**src/rtl/if_stage_pkg.sv**
```systemverilog
// Shared types and constants for the instruction-fetch stage.
package if_stage_pkg;

    typedef enum logic [1:0] {
        IF_IDLE,
        IF_FETCH,
        IF_HOLD,
        IF_DRAIN
    } if_state_e;

    localparam logic [31:0] IF_NOP = 32'h0000_0013;

    function automatic logic [31:0] align_pc(input logic [31:0] addr);
        return addr & ~32'd3;
    endfunction

endpackage

```
**src/rtl/if_stage.sv**
```systemverilog
// Instruction-fetch stage: PC sequencing, stall holding, redirect draining.
// Optional macro IF_MISALIGN_CHECK_EN adds the FETCH_MISALIGN pulse output.
module if_stage
    import if_stage_pkg::*;
#(
    parameter logic [31:0] RESET_PC  = 32'h0000_0000,
    parameter logic [31:0] NOP_INSTR = IF_NOP
) (
    input  logic        CLK,
    input  logic        RESET,
    input  logic        STALL,
    input  logic        BRANCH_TAKEN,
    input  logic [31:0] BRANCH_TARGET,
    output logic        IMEM_REQ,
    output logic [31:0] IMEM_ADDR,
    input  logic        IMEM_READY,
    input  logic [31:0] IMEM_RDATA,
    output logic        INSTR_VALID,
    output logic [31:0] INSTRUCTION,
    output logic [31:0] PC,
    output logic [31:0] PC_PLUS_4
`ifdef IF_MISALIGN_CHECK_EN
    ,
    output logic        FETCH_MISALIGN
`endif
);

    if_state_e   state;
    logic [31:0] pc_reg;
    logic [31:0] hold_buf;
    logic [31:0] drain_addr;
    logic [31:0] pc_next4;
    logic [31:0] target;

    assign pc_next4 = pc_reg + 32'd4;
    assign target   = align_pc(BRANCH_TARGET);

    always_ff @(posedge CLK) begin
        if (RESET) begin
            state      <= IF_IDLE;
            pc_reg     <= align_pc(RESET_PC);
            hold_buf   <= '0;
            drain_addr <= align_pc(RESET_PC);
        end else if (BRANCH_TAKEN) begin
            pc_reg <= target;
            case (state)
                // An outstanding request must still complete at its old address.
                IF_FETCH: begin
                    if (!IMEM_READY) begin
                        state      <= IF_DRAIN;
                        drain_addr <= pc_reg;
                    end else begin
                        state <= IF_FETCH;
                    end
                end
                IF_DRAIN: state <= IF_DRAIN;
                default:  state <= IF_FETCH;
            endcase
        end else begin
            unique case (state)
                IF_IDLE: state <= IF_FETCH;
                IF_FETCH: begin
                    if (IMEM_READY) begin
                        if (STALL) begin
                            hold_buf <= IMEM_RDATA;
                            state    <= IF_HOLD;
                        end else begin
                            pc_reg <= pc_next4;
                        end
                    end
                end
                IF_HOLD: begin
                    if (!STALL) begin
                        pc_reg <= pc_next4;
                        state  <= IF_FETCH;
                    end
                end
                IF_DRAIN: begin
                    if (IMEM_READY) begin
                        state <= IF_FETCH;
                    end
                end
                default: state <= IF_IDLE;
            endcase
        end
    end

    always_comb begin
        IMEM_REQ    = !RESET && ((state == IF_FETCH) || (state == IF_DRAIN));
        IMEM_ADDR   = (state == IF_DRAIN) ? drain_addr : pc_reg;
        INSTR_VALID = 1'b0;
        INSTRUCTION = NOP_INSTR;
        PC          = pc_reg;
        PC_PLUS_4   = pc_next4;
        if (!RESET && !BRANCH_TAKEN && !STALL) begin
            if ((state == IF_FETCH) && IMEM_READY) begin
                INSTR_VALID = 1'b1;
                INSTRUCTION = IMEM_RDATA;
            end else if (state == IF_HOLD) begin
                INSTR_VALID = 1'b1;
                INSTRUCTION = hold_buf;
            end
        end
    end

`ifdef IF_MISALIGN_CHECK_EN
    always_ff @(posedge CLK) begin
        if (RESET) begin
            FETCH_MISALIGN <= 1'b0;
        end else begin
            FETCH_MISALIGN <= BRANCH_TAKEN && (BRANCH_TARGET[1:0] != 2'b00);
        end
    end
`endif

endmodule

```
**config.mk**
```make
export PLATFORM = ihp-sg13g2
export DESIGN_NAME = if_stage
export DESIGN_NICKNAME = d
export VERILOG_FILES = /design/src/rtl/if_stage_pkg.sv /design/src/rtl/if_stage.sv
export SDC_FILE = /design/constraint.sdc
export NUM_CORES = 1
export LEC_CHECK = 0
export BUFFER_PORTS_ARGS = -buffer_cell sg13g2_buf_2
export CAP_MARGIN = 10
export CORE_AREA = 18 18 180 183
export CTS_BUF_LIST = sg13g2_buf_4 sg13g2_buf_8
export DETAILED_ROUTE_END_ITERATION = 16
export DIE_AREA = 0 0 198 201
export PLACE_DENSITY = 0.67
export SYNTH_ARGS = -nofsm -noshare
export SYNTH_HDL_FRONTEND = slang
export SYNTH_SLANG_ARGS = --single-unit
```
**constraint.sdc**
```tcl
create_clock -name CLK -period 1.3 [get_ports CLK]
set_input_delay 0.195 -clock CLK [delete_from_list [all_inputs] [get_ports CLK]]
set_output_delay 0.195 -clock CLK [all_outputs]
set_load 0.005 [all_outputs]
```
==> reports/summary.txt, run 1 <==
Outcome = complete, but fails checks
Violated checks = max-fanout violations, negative setup slack
Synth Cell Area = 10600 um^2
Post-route DRC violation count = 0
Longest Clk Path Bufs = 2
Library cells used by synthesis = 35
Switching share of total power = 18.5%
Placed cells = 1046
Peak VDD IR = 9.03 mV
Routability cong. = 0.542
Vias = 5927
CP cell instances = nand4_1, buf_2, or4_1, buf_8, nor4_2, xor2_1, buf_1, buf_1, buf_1, buf_1, buf_1, a21o_1
Clock power share = 25.7%
R2R Setup Slk = -250 ps
Overflow after GRT = 0
Total GRT Usage = 9.28%
Max-slew headroom at the worst pin = 91.3%
Setup WS post-layout = -253 ps
Area grow syn2layout = 39.5%
Vias in the first global route = 6186
Slowest CP cell = or4_1
# diodes = 0
Hold endpoint = hold_buf[22]
Reg2Reg Depth = 12
CTS tree = built
Worst reg2reg path endpoint = PC[29]
Unrepaired setup endpoints after global routing = yes
Floorplan row count = 43
Sequential area share after synthesis = 43.4%
CP startpoint kind = flop
First-pass GRT wire length = 42.2 mm
Mean number of vias per cell = 5.33
Setup skew after layout = 5.73 ps
Fillcell total = 1535
Final Non-Filler Cells = 1113
Yosys reg bits = 94
Worst Tran Pin Value = 219 ps
Critical path type = reg2reg
Final net count = 1182
Reg power frac = 61.3%
Fin crit period = 1550 ps
Drt wl/cell = 25.0 um
Core area = 26300 um^2
Worst Hold Class = in2reg
Iter 0 DRT Violations = 279
Max Freq = 644 MHz
Die X = 198 um
Worst EP arrival = 1670 ps
Critical Path RT = 1410 ps
Die area = 39800 um^2
Final Hold Fails = 0
Chip height = 201 um
CTS sink count = 94
Min-delay src = IMEM_RDATA[22]
Worst-path clk slew = 30 ps
Avg Cell Area, Syn = 14.8 um^2
Share of layout cells above drive strength 1 = 29.0%
Period utilisation layout = 119%
Initial Util = 40.4%
Reg2Reg Launch Point = PC[10]
WHS Path Cells = 3
Crit end category = flop
H-tree levels = 4
Crit path top cell by count = buf_1
Int Power = 0.00541 W
# Max-Cap Violations = 0
Hold bufs inserted after CTS = 0
N_taps = 0
Max-fanout violation count = 1
Root buffer cell = buf_8
Total negative slack = -4250 ps
Cts bufs inserted = 17
Dpl hpwl = 22.2 mm
Pin count of the biggest net entering global routing = 17
Synth Instances = 719
TritonRoute pass-1 iters = 4
Final wirelength = 27.8 mm
Setup violations, final = 45
NetSw = 0.00123 W
Count of final max-slew check failures = 0
Pwr Density = 448 nW/um^2
Max Fanout on Critical Path = 7
Clock latency on the worst-skew pair = 230 ps
Comb pwr share = 13.0%
IO Count = 199
IO Port Bufs = 190
Post-route ant nets = 0
Initial antenna violation count = 0
Worst path max stage delay = 190 ps
Yosys warns = 1
Leak Pwr = 798 nW
## power by group through the flow
stage	clock (W)	sequential [W]	combinational [W]
floorplan	0	0.00409	0.000410
global placement	0	0.00410	0.000747
detailed placement	0	0.00410	0.000753
CTS	0.00175	0.00407	0.000825
global route	0.00186	0.00408	0.000950
finish	0.00171	0.00407	0.000861
## worst max-delay path: cells and delay by family, from the launching register on
family	cells	cell delay, ps
simple gates	3	450
buf+inv	7	550
xor+xnor	1	150
compound gates	1	100
flops	1	180
## per-stage QoR
step / setup slack (ps) / utilization (%) / area [um^2] / total power, W / hold slack (ps)
floorplan: -32.1 / - / 11300 / 0.00450 / 277
CTS: -256 / 55.1 / 14500 / 0.00664 / 113
global placement: -26.2 / 50.8 / 13400 / 0.00485 / 286
finish: -253 / 56.3 / 14800 / 0.00664 / 136
global route: -385 / 56.3 / 14800 / 0.00689 / 113
detailed placement: -29.3 / 50.9 / 13400 / 0.00486 / 292
## synth_stat cells
master    instances  area (um^2)
mux2_2            1         20.0
nor2_1           55          399
xor2_1           18          261
nand2_1         148         1070
xnor2_1          29          421
nor2b_1          12          109
a21o_1            9          114
or3_1             2         25.4
dfrbpq_1         94         4600
or2_1             1         9.07
nor4_1            7         76.2
tiehi             1         7.26
buf_2            21          191
nor3_1            5         45.4
or4_1             3         43.5
nor2_2            1         10.9
and3_1            3         38.1
o21ai_1          22          200
and2_1            3         27.2
buf_1            64          464
nand4_1           9         98.0
nand3_1          22          200
nor3_2            1         16.3
a21oi_1          86          780
nor4_2            4         87.1
a221oi_1          2         29.0
nand3b_1          1         12.7
buf_4             5         72.6
mux2_1           29          526
tielo             1         7.26
buf_8             4         94.3
and4_1            3         43.5
a22oi_1          38          412
nand2b_1          4         36.3
inv_1            11         59.9
## area by class of cell
| type | count | area (um^2) | share of cell area, % |
|---|---|---|---|
| multi-input combinational | 518 | 5230 | 35.3 |
| sequential | 94 | 4620 | 31.2 |
| timing repair buffer | 371 | 3760 | 25.4 |
| tie | 100 | 726 | 4.90 |
| clock buffer | 17 | 401 | 2.71 |
| inverter | 11 | 59.9 | 0.404 |
| clock inverter | 2 | 10.9 | 0.0735 |
## layout by cell type, fill, tap and decap left out, types with 13 or more instances in the layout
cell      netlist  routed
a21oi_1        86      83
a22oi_1        38      38
buf_1          64     110
buf_2          21     219
buf_8           4      44
dfrbpq_1       94      87
inv_1          11      13
mux2_1         29      29
nand2_1       148     139
nand3_1        22      22
nor2_1         55      43
nor2_2          1      13
o21ai_1        22      22
tiehi           1      94
xnor2_1        29      29
xor2_1         18      18
## sequential cells by signal, indices dropped and copies added, names as in the netlist
| signal | count |
|---|---|
| hold_buf | 32 |
| drain_addr | 30 |
| state | 2 |
| PC | 30 |
## timing repair
action | in CTS | in global routing
pin swaps | 27 | 25
setup buffers | 39 | 16
resized for setup | 74 | 42
endpoints found under the setup margin | 87 | 106
## metal layers
layer	share of wire (%)	routed length (um)	GRT usage (%)
Metal4	2.8	771	0.272
Metal5	0	0	0
Metal3	44	12200	14.5
Metal2	53	14900	23.4
## worst max path at each step
| stage | from | end | slack [ps] | depth (start not counted) |
|---|---|---|---|---|
| 2_1_floorplan | PC[8] | PC_PLUS_4[23] | -30 | 7 |
| 3_3_place_gp | PC[8] | PC_PLUS_4[29] | -30 | 7 |
| 3_5_place_dp | PC[10] | PC_PLUS_4[29] | -30 | 7 |
| 4_1_cts | PC[11] | PC_PLUS_4[22] | -260 | 7 |
| 5_1_grt | PC[10] | PC[29] | -390 | 12 |
| 6_report | PC[10] | PC[29] | -250 | 12 |
## kinds of logic (layout without fill, tap and decap cells)
kind of cell	after synthesis	in the layout	synth area share, %
compound gates	157	157	14.5
xor+xnor	47	47	6.43
buf+inv	105	401	8.31
flops	94	94	43.4
mux	30	30	5.14
other cells	2	100	0.137
simple gates	284	284	22.1
No activity file was read; power rests on OpenSTA's default activity.
==> run 2, diff against run 1 <==
CORE_AREA = 17 17 179 182   (was 18 18 180 183)
DIE_AREA = 0 0 196 199   (was 0 0 198 201)
PLACE_DENSITY = not set   (was 0.67)
PLACE_DENSITY_LB_ADDON = 0.12   (was not set)
==> run 2 against run 1 <==
The run still ends with max-fanout violations, negative setup slack unresolved. Non-clock buffer count fell by 8. Count of clock-buffer cells in the layout did not move. Combinational power fell by 3.8%. Hold slack improved by 2.0 ps. Register-to-register slack improved by 70 ps. Clock power barely moved. Maximum frequency fell by 4.4%. Sequential power barely moved. Worst setup slack got worse by 72 ps. Utilization fell by 0.082 points. Largest power group unchanged.
==> reports/summary.txt, run 2 (synthesis gave the netlist of run 1 again) <==
Max-slew headroom at the worst pin = 91.9%
Core area = 26200 um^2
Bufs and invs on worst path = 3
Slowest CP cell = nand4_1
CP cell instances = nand4_1, buf_2, or4_1, buf_8, nor4_2, xor2_1, buf_2
CTS sink count = 94
# diodes = 0
Final wirelength = 26.6 mm
Peak VDD IR = 7.99 mV
Area grow syn2layout = 38.9%
# Max-Cap Violations = 0
Floorplan row count = 43
Max Fanout on Critical Path = 6
Period utilisation layout = 125%
Violated checks = max-fanout violations, negative setup slack
Post-route ant nets = 0
Total negative slack = -5550 ps
Pin count of the biggest net entering global routing = 17
Unrepaired setup endpoints after global routing = yes
Longest Clk Path Bufs = 2
Total GRT Usage = 9.07%
Setup WS post-layout = -325 ps
Mean number of vias per cell = 5.22
Max FFs per register = 32
TritonRoute pass-1 iters = 4
WP depth = 7
Initial Util = 40.5%
Die X = 196 um
Fin crit period = 1620 ps
Worst Tran Pin Value = 204 ps
Metal2 WL = 14.4 mm
CP startpoint kind = flop
Crit end category = output port
Max-fanout violation count = 1
Commonest non-fill, non-tap cell in the layout = buf_2
Metal4 wire len = 543 um
Final net count = 1174
Placed cell area = 13300 um^2
Overflow after GRT = 0
Count of final max-slew check failures = 0
First-pass GRT wire length = 40.6 mm
Max Freq = 615 MHz
Post-route DRC violation count = 0
Worst path max stage delay = 190 ps
Fin area = 14700 um^2
Pwr Density = 446 nW/um^2
CP startpoint = PC[8]
Clock latency on the worst-skew pair = 230 ps
Initial antenna violation count = 0
Share of layout cells above drive strength 1 = 29.2%
Iter 0 DRT Violations = 302
Critical Path RT = 1110 ps
Min-delay src = IMEM_RDATA[23]
CP top delay family = simple AND/OR/NAND/NOR gates
WHS Path Cells = 3
Outcome = complete, but fails checks
Drt wl/cell = 24.1 um
Die area = 39000 um^2
Vias in the first global route = 6026
Critical path type = reg2out
Metal3 wire len = 11.7 mm
Worst EP arrival = 1430 ps
Final Power = 0.00658 W
IO Count = 199
Worst-path clk slew = 30 ps
Reg2Reg Depth = 12
Setup violations, final = 29
Dpl hpwl = 21.1 mm
CTS tree = built
Fillcell total = 1544
Cts bufs inserted = 17
N_taps = 0
Root buffer cell = buf_8
Vias = 5771
Post-route core utilization = 56.3%
Crit path top cell by count = buf_2
Leak Pwr = 788 nW
Final Hold Fails = 0
Chip height = 199 um
Commonest cells after routing, fill and taps aside = buf_2 (218), nand2_1 (142), buf_1 (105)
Worst Hold Class = in2reg
Reg2Reg Launch Point = PC[8]
Setup skew after layout = 2.42 ps
Most flops, register = hold_buf
IO Port Bufs = 190
Routability cong. = 0.545
H-tree levels = 4
==> run 2: cell count changes in the layout (fill, tap and decap cells not counted), moves of 2 or more <==
cell and delta:
a21oi_1 +2, a21oi_2 -2, buf_1 -5, buf_4 +2, buf_8 -4, nand2_1 +3
nand2_2 -3, nor3_1 -2, nor3_2 +2, nor4_1 -4, nor4_2 +4
==> run 2: metrics by stage <==
step                      worst slack, ps  hold slack, ps  cells
after global placement              -38.8             286   1041
after detailed placement            -53.8             290   1041
after global routing                 -423             112   1105
after floorplan                     -32.1             277    817
final                                -325             138   1105
after CTS                            -315             116   1093
==> run 2: worst reg2reg max path, stage by stage (launching register included) <==
cell      delay (ps)
dfrbpq_1         180
nand4_1          190
buf_2            140
buf_2             90
nor2_2            60
nand4_1          130
xnor2_1          150
buf_1             90
buf_1             70
buf_1             60
buf_1             60
buf_1             60
a21o_1           100
==> run 2: final timing paths <==
path | endpoint | slack (ps)
max | PC_PLUS_4[22] | -320
max reg2reg | PC[17] | -180
min reg2reg | drain_addr[13] | 300
min | hold_buf[23] | 140
==> run 2: cell type report <==
cell class                      count  area, um^2  area share (%)
Tie cell                          100         726            4.92
Inverter                           11        59.9           0.406
Timing Repair Buffer              363        3650            24.8
Sequential cell                    94        4620            31.3
Clock inverter                      2        10.9          0.0738
Clock buffer                       17         401            2.72
Multi-Input combinational cell    518        5280            35.8
==> run 2: metal layers <==
metal | GRT usage (%) | share of wire (%) | vias up
Metal5 | 0 | 0 | -
Metal4 | 0.0462 | 2.0 | 0
Metal1 | - | - | 3161
Metal2 | 22.6 | 54 | 2522
Metal3 | 14.6 | 44 | 88
==> run 2: what timing repair did <==
action                     in CTS  in global routing
hold endpoints to repair        0                  0
resized for setup              50                 64
setup endpoints to repair      88                 96
setup buffers                  34                 20
pin swaps                      17                 35
hold buffers                    0                  0
==> run 2: power breakdown <==
part / internal, W / total (W) / switching, W
Clock: 0.000957 / 0.00168 / 0.000720
Combinational: 0.000406 / 0.000828 / 0.000422
Sequential: 0.00403 / 0.00407 / 0.0000410
